--- config.mk ---
export PLATFORM = ihp-sg13g2
export DESIGN_NAME = simple_bus_responder
export DESIGN_NICKNAME = d
export VERILOG_FILES = /design/src/rtl/simple_bus_responder_pkg.sv /design/src/rtl/simple_bus_responder_mem.sv /design/src/rtl/simple_bus_responder.sv
export SDC_FILE = /design/constraint.sdc
export NUM_CORES = 1
export LEC_CHECK = 0
export ABC_AREA = 1
export BUFFER_PORTS_ARGS = -buffer_cell sg13g2_buf_2
export CORE_MARGIN = 30
export CORE_UTILIZATION = 36
export CTS_CLUSTER_DIAMETER = 40
export DETAILED_ROUTE_END_ITERATION = 10
export HOLD_SLACK_MARGIN = 0.06
export PLACE_DENSITY = 0.52
export SETUP_SLACK_MARGIN = 0.4
export SLEW_MARGIN = 0
export SYNTH_ARGS = -nofsm -noshare
export SYNTH_HDL_FRONTEND = slang
export SYNTH_SLANG_ARGS = --single-unit
--- constraint.sdc ---
create_clock -name clk -period 2 [get_ports clk]
set_clock_uncertainty 0.2 [all_clocks]
set_input_delay 0 -clock clk [delete_from_list [all_inputs] [get_ports clk]]
set_output_delay 0 -clock clk [all_outputs]
set_load 0.1 [all_outputs]
--- src/rtl/simple_bus_responder_pkg.sv ---
// Shared types and constants for simple_bus_responder.
package simple_bus_responder_pkg;

    // Width of the wait-state counter; WAIT_CYCLES must fit in it.
    localparam int unsigned CNT_W = 8;

    typedef enum logic [1:0] {
        ST_IDLE,
        ST_WAIT,
        ST_RESP
    } state_t;

endpackage

--- src/rtl/simple_bus_responder_mem.sv ---
// Word storage for simple_bus_responder: one synchronous access port with a registered
// read result, and every word cleared by the asynchronous reset.
module simple_bus_responder_mem #(
    parameter int unsigned DATA_W = 32,
    parameter int unsigned DEPTH  = 16,
    parameter int unsigned IDX_W  = 4
) (
    input  logic              clk,
    input  logic              rst_n,
    input  logic              i_acc,
    input  logic              i_we,
    input  logic              i_re,
    input  logic [IDX_W-1:0]  i_idx,
    input  logic [DATA_W-1:0] i_wdata,
    output logic [DATA_W-1:0] o_rdata
);

    logic [DATA_W-1:0] r_mem [DEPTH];
    logic [DATA_W-1:0] r_rdata;
    logic              w_in_range;

    // Guards non-power-of-two depths where the low index bits can exceed DEPTH-1.
    assign w_in_range = (32'(i_idx) < DEPTH);

    // Storage write and read-result capture; the result is zero for writes and errors.
    always_ff @(posedge clk or negedge rst_n) begin
        if (!rst_n) begin
            for (int i = 0; i < int'(DEPTH); i++) begin
                r_mem[i] <= '0;
            end
            r_rdata <= '0;
        end else if (i_acc) begin
            if (i_we && w_in_range) begin
                r_mem[i_idx] <= i_wdata;
            end
            r_rdata <= (i_re && w_in_range) ? r_mem[i_idx] : '0;
        end
    end

    assign o_rdata = r_rdata;

endmodule

--- src/rtl/simple_bus_responder.sv ---
// Single-outstanding request/response responder with fixed wait states.
// Optional feature: define SIMPLE_BUS_RESPONDER_ERR_EN to flag addresses >= DEPTH as
// errors; otherwise the address wraps modulo DEPTH and rsp_error is always 0.
import simple_bus_responder_pkg::*;

module simple_bus_responder #(
    parameter int unsigned ADDR_W      = 8,
    parameter int unsigned DATA_W      = 32,
    parameter int unsigned DEPTH       = 16,
    parameter int unsigned WAIT_CYCLES = 2
) (
    input  logic              clk,
    input  logic              rst_n,
    input  logic              req_valid,
    output logic              req_ready,
    input  logic              req_write,
    input  logic [ADDR_W-1:0] req_addr,
    input  logic [DATA_W-1:0] req_wdata,
    output logic              rsp_valid,
    input  logic              rsp_ready,
    output logic [DATA_W-1:0] rsp_rdata,
    output logic              rsp_error
);

    localparam int unsigned IDX_W = (DEPTH > 1) ? $clog2(DEPTH) : 1;

    state_t             r_state;
    logic [CNT_W-1:0]   r_cnt;
    logic               r_write;
    logic [ADDR_W-1:0]  r_addr;
    logic [DATA_W-1:0]  r_wdata;
    logic               r_rsp_valid;
    logic               r_rsp_error;

    logic               w_access;
    logic               w_acc_write;
    logic [ADDR_W-1:0]  w_acc_addr;
    logic [DATA_W-1:0]  w_acc_wdata;
    logic               w_err;

    // Held low during reset so nothing is accepted while the block is being cleared.
    assign req_ready = rst_n && (r_state == ST_IDLE);

    // With no wait states the access happens on the accept edge, straight from the inputs.
    assign w_access    = (WAIT_CYCLES == 0) ? (req_valid && req_ready)
                                            : ((r_state == ST_WAIT) && (r_cnt == CNT_W'(1)));
    assign w_acc_write = (WAIT_CYCLES == 0) ? req_write : r_write;
    assign w_acc_addr  = (WAIT_CYCLES == 0) ? req_addr  : r_addr;
    assign w_acc_wdata = (WAIT_CYCLES == 0) ? req_wdata : r_wdata;

`ifdef SIMPLE_BUS_RESPONDER_ERR_EN
    localparam logic [ADDR_W:0] DEPTH_EXT = (ADDR_W + 1)'(DEPTH);
    assign w_err = ({1'b0, w_acc_addr} >= DEPTH_EXT);
`else
    // Address wraps to its low index bits; the error register folds to a constant 0.
    assign w_err = 1'b0;
`endif

    generate
        if (IDX_W < ADDR_W) begin : g_addr_hi
            logic w_unused_addr;
            assign w_unused_addr = ^w_acc_addr[ADDR_W-1:IDX_W];
        end
    endgenerate

    simple_bus_responder_mem #(
        .DATA_W (DATA_W),
        .DEPTH  (DEPTH),
        .IDX_W  (IDX_W)
    ) u_mem (
        .clk     (clk),
        .rst_n   (rst_n),
        .i_acc   (w_access),
        .i_we    (w_acc_write && !w_err),
        .i_re    (!w_acc_write && !w_err),
        .i_idx   (w_acc_addr[IDX_W-1:0]),
        .i_wdata (w_acc_wdata),
        .o_rdata (rsp_rdata)
    );

    // Request/wait/response sequencing with registered response flags.
    always_ff @(posedge clk or negedge rst_n) begin
        if (!rst_n) begin
            r_state     <= ST_IDLE;
            r_cnt       <= '0;
            r_write     <= 1'b0;
            r_addr      <= '0;
            r_wdata     <= '0;
            r_rsp_valid <= 1'b0;
            r_rsp_error <= 1'b0;
        end else begin
            case (r_state)
                ST_IDLE: begin
                    if (req_valid) begin
                        r_write <= req_write;
                        r_addr  <= req_addr;
                        r_wdata <= req_wdata;
                        if (WAIT_CYCLES == 0) begin
                            r_state     <= ST_RESP;
                            r_rsp_valid <= 1'b1;
                            r_rsp_error <= w_err;
                        end else begin
                            r_state <= ST_WAIT;
                            r_cnt   <= CNT_W'(WAIT_CYCLES);
                        end
                    end
                end
                ST_WAIT: begin
                    if (r_cnt == CNT_W'(1)) begin
                        r_state     <= ST_RESP;
                        r_cnt       <= '0;
                        r_rsp_valid <= 1'b1;
                        r_rsp_error <= w_err;
                    end else begin
                        r_cnt <= r_cnt - CNT_W'(1);
                    end
                end
                ST_RESP: begin
                    if (rsp_ready) begin
                        r_state     <= ST_IDLE;
                        r_rsp_valid <= 1'b0;
                        r_rsp_error <= 1'b0;
                    end
                end
                default: r_state <= ST_IDLE;
            endcase
        end
    end

    assign rsp_valid = r_rsp_valid;
    assign rsp_error = r_rsp_error;

endmodule

* Word level (Yosys, flattened, before mapping)
Cells that the tools add are included.
** Operators by class
- Add/subtract/negate cells :: 1
- Order comparisons :: 2
- Equal/unequal tests :: 6
- Multiplexer cells :: 19
- Bitwise gates (word level) :: 1
- Reductions and logical operators :: 11
** Operator list (count)
- $bwmux 512 :: 1
- $bmux 32 s4 :: 1
- $demux 32 s4 :: 1
- $mux 32 :: 4
- $mux 8 :: 2
- $pmux 8 s2 :: 1
- $eq 8x1->1 const B :: 1
- $sub 8x1->8 const B :: 1
- $mux 2 :: 3
- $pmux 2 s3 :: 1
- $reduce_and 2->1 :: 3
- $reduce_and 3->1 :: 2
- $ge 5x5->1 const B :: 1
- $lt 5x1->1 const B :: 1
- $not 4->5 :: 1
- $ne 2x2->1 const B :: 2
- $pmux 1 s2 :: 2
- $reduce_bool 2->1 :: 2
- $logic_and 1x1->1 :: 3
- $mux 1 :: 3
- $eq 2x1->1 const B :: 1
- $eq 2x2->1 const B :: 1
- $logic_not 2->1 :: 1
- $ne 2x1->1 const B :: 1
** Word-level totals
- Flip-flop bits (word level) :: 593
- Input port bits :: 45
- Output and inout port bits :: 35
- Word-level logic and storage cells :: 64

* Depth between registers and ports, before layout
Gate-level depths: netlist of run 1.
- Depth after elaboration :: 6
- Gate-level depth with buffers :: 14
- Gate-level depth less buffers :: 10

* Hierarchy
Synthesis of run 1 repeated with hierarchy kept, for this count alone.
** Unflattened totals
- Cell total of the unflattened synthesis :: 3270
- Area, all modules :: 54773.1 um^2
** Modules (own cells, without submodules)
- simple_bus_responder_mem :: instances 1, cells each 3108, area an instance 50971.9 um^2, sequential area each 26649.9 um^2
- simple_bus_responder :: instances 1, cells each 162, area an instance 3801.2 um^2, sequential area each 2351.5 um^2

* Least setup slack after synthesis of run 1
OpenSTA, ideal clock, no wires.
- Kind :: reg2reg
- Start :: reg r_cnt[0]
- End :: reg u_mem.r_mem[257] in the netlist's numbering
- Library setup time :: 118 ps
- Arrival time :: 1162 ps
- Data required time :: 1682 ps
- Path slack :: 520 ps
- Stages on the path, launching flop included :: 13
- Path buffers :: 5
- Period minus slack after synthesis :: 1480 ps
- Cell sequence :: dfrbpq_1 -> buf_16 -> nor2b_2 -> nand2_2 -> nor2_2 -> nand2_2 -> buf_8 -> nor3_2 -> buf_8 -> buf_16 -> buf_16 -> nand3_1 -> nand2_2
** On the way
- Cells in the longest elaborated chain, start to end :: 3
** Ends and longest elaborated chain
- start, declared :: RTL line simple_bus_responder.sv:28 : logic [CNT_W-1:0] r_cnt;
- start signal, assigned :: RTL line simple_bus_responder.sv:104 : r_cnt <= CNT_W'(WAIT_CYCLES);
- start signal, assigned :: RTL line simple_bus_responder.sv:115 : r_cnt <= r_cnt - CNT_W'(1);
- $eq 8x1->1 :: RTL line simple_bus_responder.sv:46 : : ((r_state == ST_WAIT) && (r_cnt == CNT_W'(1)));
- $logic_and 1x1->1 :: RTL line simple_bus_responder.sv:46
- $reduce_and 2->1 (no line)
- end signal, assigned by index :: RTL line simple_bus_responder_mem.sv:34 : r_mem[i_idx] <= i_wdata;
- end, declared :: RTL line simple_bus_responder_mem.sv:18 : logic [DATA_W-1:0] r_mem [DEPTH];
Every way passes these cells.
A chain may end at the register's enable or synchronous reset.

* Final worst setup path of run 1
- Start :: reg r_cnt[2]
- End :: reg u_mem.r_mem[27] in the netlist's numbering
The elaborated chain is that of the path after synthesis.

==> results of run 1 <==
==> stage by stage <==
step                total power, mW  hold WS [ps]  instance area, um^2  setup slack, ps  instances
floorplan                     26.90        -119.5                59870            519.8       3835
global placement              30.27        -51.14                60270            156.9       4233
detailed placement            30.32        -47.67                60280            124.9       4234
CTS                           51.85         60.27                73760            337.5       4651
global route                  55.01         83.44                81170            252.3       4742
finish                        53.20         81.38                81170            322.6       4742
==> cells by family (layout without fill, tap and decap cells) <==
| logic type | Yosys count | in the layout | share of synthesized area, % |
|---|---|---|---|
| simple gates | 2819 | 2819 | 39.82 |
| flops | 592 | 592 | 48.44 |
| buf+inv | 378 | 1285 | 10.53 |
| mux | 34 | 34 | 1.030 |
| compound gates | 11 | 11 | 0.1697 |
| other cells | 1 | 1 | 0.01212 |
==> how the worst max path moves through the flow <==
| stage | from | depth (start not counted) | to | slack, ps |
|---|---|---|---|---|
| floorplan | r_cnt[0] | 12 | u_mem.r_mem[257] | 520 |
| global placement | r_addr[1] | 13 | u_mem.o_rdata[5] | 160 |
| detailed placement | r_addr[0] | 13 | u_mem.o_rdata[31] | 120 |
| CTS | r_cnt[0] | 12 | u_mem.r_mem[44] | 340 |
| global route | r_state[0] | 11 | u_mem.r_mem[12] | 250 |
| finish | r_cnt[2] | 13 | u_mem.r_mem[27] | 320 |
==> final cells by class <==
class                           instances  share of cell area, %
Multi-Input combinational cell       2864                  31.93
Clock buffer                          221                  11.84
Sequential cell                       592                  35.74
Clock inverter                         68                 0.5566
Timing Repair Buffer                  983                  19.79
Inverter                               13                 0.1252
Tie cell                                1               0.008941
==> routing by layer <==
layer / wire, um / GRT usage (%) / vias up
Metal2: 79280 / 20.50 / 13004
Metal1: - / - / 14460
Metal4: 3673 / 0.2139 / 4
Metal5: 26 / 0 / -
Metal3: 69510 / 14.83 / 517
==> timing repair <==
item	in CTS	in global routing
pin swaps	8	96
endpoints found under the setup margin	534	560
setup buffers	47	90
resized for setup	306	850
gates cloned	0	0
endpoints found under the hold margin	171	1
hold buffers	81	1
==> power breakdown <==
group          switching (mW)  internal [mW]
clock network            5.62           15.5
registers                1.27           19.8
logic                    6.78           4.25
total                    13.7           39.5
==> sequential cells by signal (all words and copies together), names as in the netlist <==
signal         cells
u_mem.r_mem      512
r_cnt              8
r_addr             4
rsp_valid          1
r_write            1
u_mem.o_rdata     32
r_wdata           32
r_state            2
==> critical path: stages (launching register included) <==
cell and delay [ps]:
dfrbpq_2 190, nor2_2 80, nand2_2 60, nor2_2 70, nand2_2 140, nor3_2 140, buf_8 140, buf_8 80
nand2_2 100, buf_8 120, buf_16 80, buf_2 90, nand2_1 40, nand2_1 40
==> cell usage after synthesis (2+ instances only) <==
library cell  count
nor2_1          301
inv_1             7
dfrbpq_1        592
nor2_2            7
nand2b_2          2
buf_4            64
buf_1            49
buf_2           143
buf_16           49
inv_2             6
nand2_1        1181
nor2b_1          32
mux2_1           34
o21ai_1           4
nand2_2         490
nor3_2            4
buf_8            60
a21oi_1           6
nand3_1         794
nand2b_1          3
==> summary.txt, run 1 <==
Global routing
  • Pin count of the biggest net entering global routing: 17
  • First-pass GRT wire length: ~220,000 um
  • Vias in the first global route: around 29,000
  • Gr ovfl total: 0
  • Global Route Usage Sum: about 9%
  • Number of antenna violations at the first check in global routing: 0

Detailed routing
  • Pre-antenna DRT Iters: 5
  • DRC viols: 0
  • Final WL: ~150,000 um
  • Vias post-DR: roughly 28,000
  • Routed len/inst: around 32 um
  • Drt initial violations: approximately 1,400
  • Via density: ~6
  • Routed Antenna Nets: 0

Job
  • Max_cap viols: 0

Run status
  • Failing checks: max-fanout violations
  • Outcome: finished with violations

Finish
  • Reg area: just under 30,000 um^2
  • Commonest cells after routing, fill and taps aside: 844 x nand2_2, 827 x nand2_1, 794 x nand3_1, 586 x dfrbpq_1, 372 x buf_1
  • Diode count: 0
  • Most common cell after layout, fill and taps aside: nand2_2
  • Area of the multi-input gates: between 20,000 and 30,000 um^2
  • Area Growth Syn to Fin: 35.58%
  • Post-Route Utilization: roughly 50%
  • Total Nets Final: around 4,700
  • Fillers: 9,212
  • Share of cells above drive strength 1: between 30% and 40%

Worst setup path
  • Critical Path RT: around 2100 ps
  • R2R Path End: u_mem.r_mem[27]
  • Critical Path Sink Type: flip-flop
  • Arr. time, crit path: ~1800 ps
  • Critical path fanouts, max: 8
  • Worst r2r path cells: 13
  • Type of origin of the critical path: flip-flop
  • Reg2reg start: r_cnt[2]
  • Setup CP Type: reg2reg
  • Setup slack, reg-to-reg: 320 ps

STA
  • Pins over their fanout limit: 1
  • Crit path time final: 1677 ps
  • Final setup TNS: 0 ps
  • Slew Viols, Final: 0
  • Slew @ Worst Pin: roughly 320 ps
  • Final hold vios: 0
  • RSZ-0062 raised after global routing: yes
  • Slew headroom: between 80% and 90%
  • Fin crit share: 83.87%
  • Final Setup Violations: 0
  • Fmax achieved: 0.5961 GHz

Power
  • Power density over cell area: 655.4 nW/um^2
  • Max IR drop VDD: 0.02885 V
  • Leakage Power: around 6000 nW

Floorplan
  • Die extent in y: 467.8 um
  • Die ar.: 218,800 um^2
  • Die W: ~470 um
  • Number of top-level pins: 80
  • Initial Utilization: a little over a third
  • Core area: 164,800 um^2
  • Tap Cells: 0
  • Row count: roughly 110

Place
  • Hpwl dp: between 100,000 and 150,000 um
  • Port bufs: 74
  • GPL Wtd Cong: about 0.48

Clock tree
  • Worst-skew pair later-pin latency: about 410 ps
  • Clk slew on worst S/H paths: around 20 ps
  • # clock sinks: approximately 590
  • CTS Buffer Depth: 4
  • Htree depth: 5
  • CTS tree: built
  • CTS Buf Count: roughly 190
  • CTS root buf: buf_16

Yosys
  • Netlist cell types: 27
  • Share of the synthesized area in the top cell type: between 40 and 50%
  • FF+latch count, synth: roughly 590
  • Mapped Nets: about 3,900
  • Syn Area/Cell: ~16 um^2
  • Mapped cell area: around 60,000 um^2
  • Post-synth top flop: dfrbpq_1
  • Synth top area cells: dfrbpq_1 48%, nand2_1 14%, nand3_1 12%
  • Sequential share of the synthesized area: 48.44%
  • Cell taking the most area after synthesis: dfrbpq_1
  • Yosys warns: 1
  • Gate Count Post-Synth: approximately 3,800

Worst hold path
  • Hold depth: 2
  • Min-delay src: u_mem.r_mem[398]
  • Worst Hold Endpoint: u_mem.r_mem[398]
  • Hold Crit Class: reg2reg
Note: power is estimated with default switching activity, not from simulation.
==> run 2, diff against run 1 <==
==> constraint.sdc (replaced) <==
create_clock -name clk -period 1.64 [get_ports clk]
set_clock_uncertainty 0.2 [all_clocks]
set_input_delay 0 -clock clk [delete_from_list [all_inputs] [get_ports clk]]
set_output_delay 0 -clock clk [all_outputs]
set_load 0.1 [all_outputs]
==> run 2 against run 1 <==
  * The flow finishes with violations (max-fanout violations, negative setup slack)
  * Non-clock buffer count rose by 30
  * Critical path depth increased by 5
  * Via count increased by 0.25%
  * Sequential share of layout area is 0.93 points lower
  * Sequential power rose by 23%
  * Combinational power up 27%
  * Clock-buffer cell count up 19
  * Fmax is 1.7% lower
  * Clock power increased by 30%
  * Largest power group is now the clock network
  * Highest routed layer unchanged
==> summary.txt, run 2 (same netlist as run 1, synthesis figures left out) <==
Finish
  • Post-Layout Cell Count: 4,802 (+1.3%)
  • Area Growth Syn to Fin: 39.18%
  • Share of cells above drive strength 1: 38.48% (+3.1 points)
  • Reg area: 29,010 um^2 (about the same)
  • Number of flip-flops in the largest register: 512 (unchanged)
  • Commonest cells after routing, fill and taps aside: 956 x nand2_2, 794 x nand3_1, 715 x nand2_1, 587 x dfrbpq_1, 365 x buf_1
  • Area of the multi-input gates: 26,330 um^2 (+1.6%)
  • Fillers: 9,168 (-0.48%)
  • Reg with most FFs: u_mem.r_mem
  • Total Nets Final: 4,727 (+0.81%)
  • Most common cell after layout, fill and taps aside: nand2_2
  • Post-Route Utilization: 50.55% (+1.3 points)
  • Diode count: 0 (unchanged)
  • Final non-filler cell area: 83,320 um^2 (+2.7%)

Power
  • Post-route total power: 67.26 mW (+26%)
  • Combinational share of power: 20.9% (+0.2 points)
  • Sw Ratio: 25.63% (-0.062 points)
  • Power density over cell area: 807.3 nW/um^2 (+23%)
  • Max IR drop VDD: 0.01595 V (-45%)
  • Int Power: 50.02 mW (+27%)
  • Clock network power share: 40.7% (+1.0 points)
  • Leakage Power: 5927 nW (-1.6%)
  • Psw: 17.24 mW (+26%)
  • Reg power frac: 38.5% (-1.1 points)

Worst setup path
  • Top Family by Delay on Critical Path: buffers and inverters
  • Setup slack, reg-to-reg: -70 ps (-390 ps)
  • Critical Path RT: 1720 ps (-380 ps)
  • Cell repeated most along the worst path: buf_1
  • Critical path cell sequence: nor2_2 -> nand2_2 -> nor2_2 -> buf_1 -> buf_1 -> buf_1 -> buf_1 -> buf_1 -> buf_1 -> buf_1 -> buf_1 -> buf_1 -> buf_1 -> buf_1 -> buf_1 -> buf_1 -> buf_2 -> a21oi_2
  • Crit path from: r_cnt[1]
  • Reg2reg start: r_cnt[1]
  • R2R Path End: r_state[0]
  • Setup CP Type: reg2reg
  • Worst r2r path cells: 18 (+5)
  • Critical Path Sink Type: flip-flop
  • Type of origin of the critical path: flip-flop
  • Worst Setup EP: r_state[0]
  • Worst path depth: 18 (+5)
  • Slowest CP cell: dfrbpq_2
  • Max stage delay on crit path: 190 ps (about the same)
  • Critical path fanouts, max: 3 (-5)
  • Buffers and inverters on the worst path: 14 (+9)
  • Arr. time, crit path: 1780 ps (about the same)

STA
  • Slew @ Worst Pin: 350.5 ps (+34.31 ps)
  • Final worst setup slack: -65.90 ps (-388.5 ps)
  • Slew headroom: 86.02% (-1.4 points)
  • Final Setup Violations: 256 (+256)
  • Slew Viols, Final: 0 (unchanged)
  • RSZ-0062 raised after global routing: yes
  • Fmax achieved: 0.5862 GHz (-1.7%)
  • Final setup TNS: -4008 ps (-4008 ps)
  • Final hold vios: 0 (unchanged)
  • Pins over their fanout limit: 1 (unchanged)
  • Crit path time final: 1706 ps (+28.47 ps)
  • Fin crit share: 104.0% (+20 points)
  • Hold_ws: 69.78 ps (-11.59 ps)

Detailed routing
  • Routed Antenna Nets: 0 (unchanged)
  • DRC viols: 0 (unchanged)
  • Metal4 wire length: 2802 um (-24%)
  • Metal2 WL: 80,390 um (+1.4%)
  • Drt initial violations: 1,262 (-11%)
  • Via density: 5.843 (-1.0%)
  • Final WL: 154,400 um (+1.3%)
  • Pre-antenna DRT Iters: 5 (unchanged)
  • Routed len/inst: 32.16 um (about the same)
  • Vias post-DR: 28,056 (+0.25%)
  • Metal3 wire length: 71,210 um (+2.5%)

Floorplan
  • Row count: 107 (unchanged)
  • Die ar.: 218,800 um^2 (unchanged)
  • Tap Cells: 0 (unchanged)
  • Die W: 467.8 um (unchanged)
  • Core area: 164,800 um^2 (unchanged)
  • Die extent in y: 467.8 um (unchanged)
  • Initial Utilization: 36.32% (unchanged)
  • Number of top-level pins: 80 (unchanged)

Global routing
  • Number of antenna violations at the first check in global routing: 0 (unchanged)
  • First-pass GRT wire length: 227,800 um (+3.7%)
  • Vias in the first global route: 29,712 (+3.9%)
  • Global Route Usage Sum: 9.066% (+0.31 points)
  • Gr ovfl total: 0 (unchanged)
  • Pin count of the biggest net entering global routing: 17 (unchanged)

Place
  • Placed cell count: 4,298 (+1.5%)
  • Dpl ws: -219.7 ps (-344.7 ps)
  • Post-place instance area: 64,320 um^2 (+6.7%)
  • Port bufs: 74 (unchanged)
  • Hpwl dp: 111,500 um (+3.8%)
  • GPL Wtd Cong: 0.4821 (+1.2%)

Clock tree
  • CTS Buffer Depth: 4 (unchanged)
  • CTS root buf: buf_16
  • Worst-skew pair later-pin latency: 410 ps (about the same)
  • CTS tree: built
  • Clk slew on worst S/H paths: 20 ps (about the same)
  • Htree depth: 5 (unchanged)
  • CTS Buf Count: 197 (+4.2%)
  • # clock sinks: 592 (unchanged)

Worst hold path
  • Hold Crit Class: in2async

Job
  • Max_cap viols: 0 (unchanged)

Run status
  • Failing checks: max-fanout violations, negative setup slack
  • Outcome: finished with violations
run 2: final cells by class:
class                           instances  share of cell area, %
Inverter                               13                 0.1263
Clock inverter                         79                 0.6554
Clock buffer                          240                  12.33
Tie cell                                1               0.008710
Multi-Input combinational cell       2864                  31.59
Timing Repair Buffer                 1013                  20.46
Sequential cell                       592                  34.82
run 2: worst reg2reg max path: cells and delay by family, from the launching register on:
family,cells,stage delay (ps)
buffers and inverters,14,940
AND/OR/NAND/NOR,3,200
flip-flops,1,190
AO/OA/AOI/OAI,1,50
run 2: routing by layer:
layer,global-route usage (%),vias to the layer above,share of wire [%]
Metal4,0.09742,7,1.8
Metal5,0,-,0.024
Metal3,15.49,411,46
Metal2,21.18,13061,52
Metal1,-,14577,-
run 2: power by group through the flow:
stage               clock network [mW]  registers (mW)  logic, mW
finish                            27.4            25.9       14.0
global placement                     0            25.9       12.5
floorplan                            0            25.5       7.78
CTS                               27.4            25.8       13.5
detailed placement                   0            25.9       12.5
global route                      28.2            26.1       15.2
run 2: repair_timing:
item	4_1_cts	5_1_grt
hold buffers	87	4
gates resized for setup	295	386
pin swaps	25	54
setup buffers	55	40
endpoints found under the hold margin	136	52
setup endpoints to repair	573	848
run 2: worst min-delay path by stage:
stage | from | slack (ps) | end | cells past startpoint
after floorplan | rsp_ready | -120 | rsp_valid | 1
after global placement | rsp_ready | -50 | rsp_valid | 2
after detailed placement | rsp_ready | -50 | rsp_valid | 2
after CTS | u_mem.r_mem[28] | 80 | u_mem.r_mem[28] | 2
after global routing | rst_n | 60 | r_wdata[1] | 3
final | rst_n | 70 | u_mem.r_mem[418] | 4
==> run 3, diff against run 2 <==
--- a/config.mk
+++ b/config.mk
@@ -8,11 +8,11 @@
 export ABC_AREA = 1
 export BUFFER_PORTS_ARGS = -buffer_cell sg13g2_buf_2
 export CORE_MARGIN = 30
-export CORE_UTILIZATION = 36
+export CORE_UTILIZATION = 30
 export CTS_CLUSTER_DIAMETER = 40
 export DETAILED_ROUTE_END_ITERATION = 10
 export HOLD_SLACK_MARGIN = 0.06
-export PLACE_DENSITY = 0.52
+export PLACE_DENSITY = 0.45
 export SETUP_SLACK_MARGIN = 0.4
 export SLEW_MARGIN = 0
 export SYNTH_ARGS = -nofsm -noshare
==> run 3 against run 2 <==
  * The flow still finishes with violations (max-fanout violations, negative setup slack)
  * Non-clock buffer count increased by 51
  * Critical path depth is the same
  * Sequential power is essentially flat
  * Combinational power up 3%
  * Total power is 0.36% lower
  * Flip-flop and latch count stayed put
  * Clock power is 3% lower
  * Hold slack improved by 9.6 ps
  * Die area up 17%
  * Setup slack better by 19 ps
  * Final cell count increased by 0.96%
  * Cell area rose by 0.68%
==> summary.txt, run 3 (same netlist as run 1, synthesis figures left out) <==
Run status
  • Outcome: finished with violations
  • Failing checks: max-fanout violations, negative setup slack

Worst setup path
  • Critical path fanouts, max: 8 (+5)
  • Critical path cell sequence: nor2_2 -> nand2_2 -> nor2_2 -> nand2_2 -> buf_1 -> buf_1 -> buf_1 -> buf_2 -> buf_1 -> buf_1 -> buf_1 -> buf_1 -> buf_1 -> buf_2 -> buf_8 -> buf_16 -> nand2_2 -> nand2_2
  • Setup slack, reg-to-reg: -50 ps (+20 ps)
  • R2R Path End: u_mem.o_rdata[30]
  • Critical Path RT: 1740 ps (+20 ps)
  • Arr. time, crit path: 1780 ps (about the same)
  • Reg2reg start: r_cnt[3]
  • Type of origin of the critical path: flip-flop
  • Cell repeated most along the worst path: buf_1
  • Critical Path Sink Type: flip-flop
  • Crit path from: r_cnt[3]
  • Slowest CP cell: dfrbpq_1
  • Max stage delay on crit path: 180 ps (about the same)
  • Worst r2r path cells: 18 (unchanged)
  • Setup CP Type: reg2reg

Detailed routing
  • Final WL: 163,700 um (+6.0%)
  • Drt initial violations: 1,098 (-13%)
  • Vias post-DR: 28,061 (+0.018%)
  • DRC viols: 0 (unchanged)
  • Via density: 5.788 (-0.93%)
  • Routed Antenna Nets: 0 (unchanged)
  • Routed len/inst: 33.76 um (+5.0%)
  • Pre-antenna DRT Iters: 5 (unchanged)

Finish
  • Commonest cells after routing, fill and taps aside: 900 x nand2_2, 794 x nand3_1, 771 x nand2_1, 585 x dfrbpq_1, 392 x buf_1
  • Most common cell after layout, fill and taps aside: nand2_2
  • Post-Layout Cell Count: 4,848 (+0.96%)
  • Share of cells above drive strength 1: 37.23% (-1.3 points)
  • Diode count: 0 (unchanged)
  • Area Growth Syn to Fin: 40.12%
  • Total Nets Final: 4,787 (+1.3%)
  • Post-Route Utilization: 42.13% (-8.4 points)
  • Reg with most FFs: u_mem.r_mem
  • Final non-filler cell area: 83,890 um^2 (+0.68%)
  • Number of flip-flops in the largest register: 512 (unchanged)

Power
  • Post-route total power: 67.02 mW (-0.36%)
  • Power density over cell area: 799.0 nW/um^2 (-1.0%)
  • Leakage Power: 7991 nW (+35%)
  • Max IR drop VDD: 0.02124 V (+33%)

Clock tree
  • Clk slew on worst S/H paths: 20 ps (about the same)
  • # clock sinks: 592 (unchanged)
  • Worst-skew pair later-pin latency: 420 ps (about the same)
  • CTS root buf: buf_16
  • Htree depth: 5 (unchanged)
  • CTS Buf Count: 206 (+4.6%)
  • CTS tree: built
  • CTS Buffer Depth: 4 (unchanged)

Worst hold path
  • Hold depth: 2
  • Hold Crit Class: reg2reg
  • Min-delay src: u_mem.r_mem[34]
  • Worst Hold Endpoint: u_mem.r_mem[34]

Floorplan
  • Row count: 118 (+10%)
  • Die W: 506.7 um (+8.3%)
  • Core area: 199,100 um^2 (+21%)
  • Die extent in y: 506.7 um (+8.3%)
  • Number of top-level pins: 80 (unchanged)
  • Die ar.: 256,800 um^2 (+17%)
  • Initial Utilization: 30.07% (-6.3 points)
  • Tap Cells: 0 (unchanged)

Place
  • Placed cell count: 4,323 (+0.58%)
  • Post-place instance area: 64,420 um^2 (+0.16%)
  • GPL Wtd Cong: 0.4777 (-0.91%)
  • Hpwl dp: 118,400 um (+6.1%)
  • Port bufs: 74 (unchanged)

STA
  • Fin crit share: 102.8% (-1.2 points)
  • Final hold vios: 0 (unchanged)
  • Final worst setup slack: -46.68 ps (+19.22 ps)
  • Final Setup Violations: 52 (-80%)
  • Slew headroom: 83.46% (-2.6 points)
  • RSZ-0062 raised after global routing: yes
  • Slew Viols, Final: 0 (unchanged)
  • Slew @ Worst Pin: 414.8 ps (+64.24 ps)
  • Final setup TNS: -1033 ps (+2975 ps)
  • Fmax achieved: 0.5929 GHz (+1.1%)
  • Pins over their fanout limit: 1 (unchanged)
  • Crit path time final: 1687 ps (-19.22 ps)

Global routing
  • First-pass GRT wire length: 239,700 um (+5.2%)
  • Vias in the first global route: 30,191 (+1.6%)
  • Gr ovfl total: 0 (unchanged)
  • Pin count of the biggest net entering global routing: 17 (unchanged)
  • Global Route Usage Sum: 8.173% (-0.89 points)
  • Number of antenna violations at the first check in global routing: 1 (+1)

Job
  • Max_cap viols: 0 (unchanged)
run 3: critical path: cells and delay by family, from the launching register on:
kind / cells / cell delay (ps)
buffers and inverters: 12 / 820
flip-flops: 1 / 180
AND/OR/NAND/NOR: 6 / 360
run 3: power breakdown:
| group | internal [mW] | switching [mW] |
|---|---|---|
| Combinational | 5.91 | 8.53 |
| Clock | 19.6 | 7.10 |
| Sequential | 24.1 | 1.73 |
run 3: layout make-up:
cell class / count / area [um^2]
Fill cell: 12078 / 115200
Sequential cell: 592 / 29010
Multi-Input combinational cell: 2864 / 26090
Timing Repair Buffer: 1064 / 18150
Clock buffer: 228 / 9972
Clock inverter: 86 / 558.8
Inverter: 13 / 85.28
Tie cell: 1 / 7.258
run 3: through the flow:
step / setup WS (ps) / hold slack (ps)
after floorplan: 185.9 / -119.5
after global routing: -180.5 / 89.46
final: -46.68 / 79.41
after detailed placement: -135.4 / -35.36
after global placement: -140.8 / -48.92
after CTS: -78.73 / 79.05
run 3: worst max-delay path by stage:
stage,end,cells after the start,slack [ps]
2_1_floorplan,u_mem.r_mem[257],12,190
3_3_place_gp,u_mem.r_mem[442],8,-140
3_5_place_dp,u_mem.r_mem[416],8,-140
4_1_cts,u_mem.r_mem[164],14,-80
5_1_grt,u_mem.r_mem[487],14,-180
6_report,u_mem.o_rdata[30],18,-50
run 3: timing repair:
item	4_1_cts	5_1_grt
setup buffers	98	34
pin swaps	82	42
hold endpoints to repair	128	55
resized for setup	437	212
hold buffers	79	1
setup endpoints to repair	582	771
run 3: per-layer routing:
| layer | share of wire, % | routed length [um] | track usage [%] |
|---|---|---|---|
| Metal5 | 0.0012 | 2 | 0 |
| Metal4 | 1.4 | 2224 | 0.1012 |
| Metal3 | 48 | 78210 | 14.34 |
| Metal2 | 51 | 83240 | 18.61 |
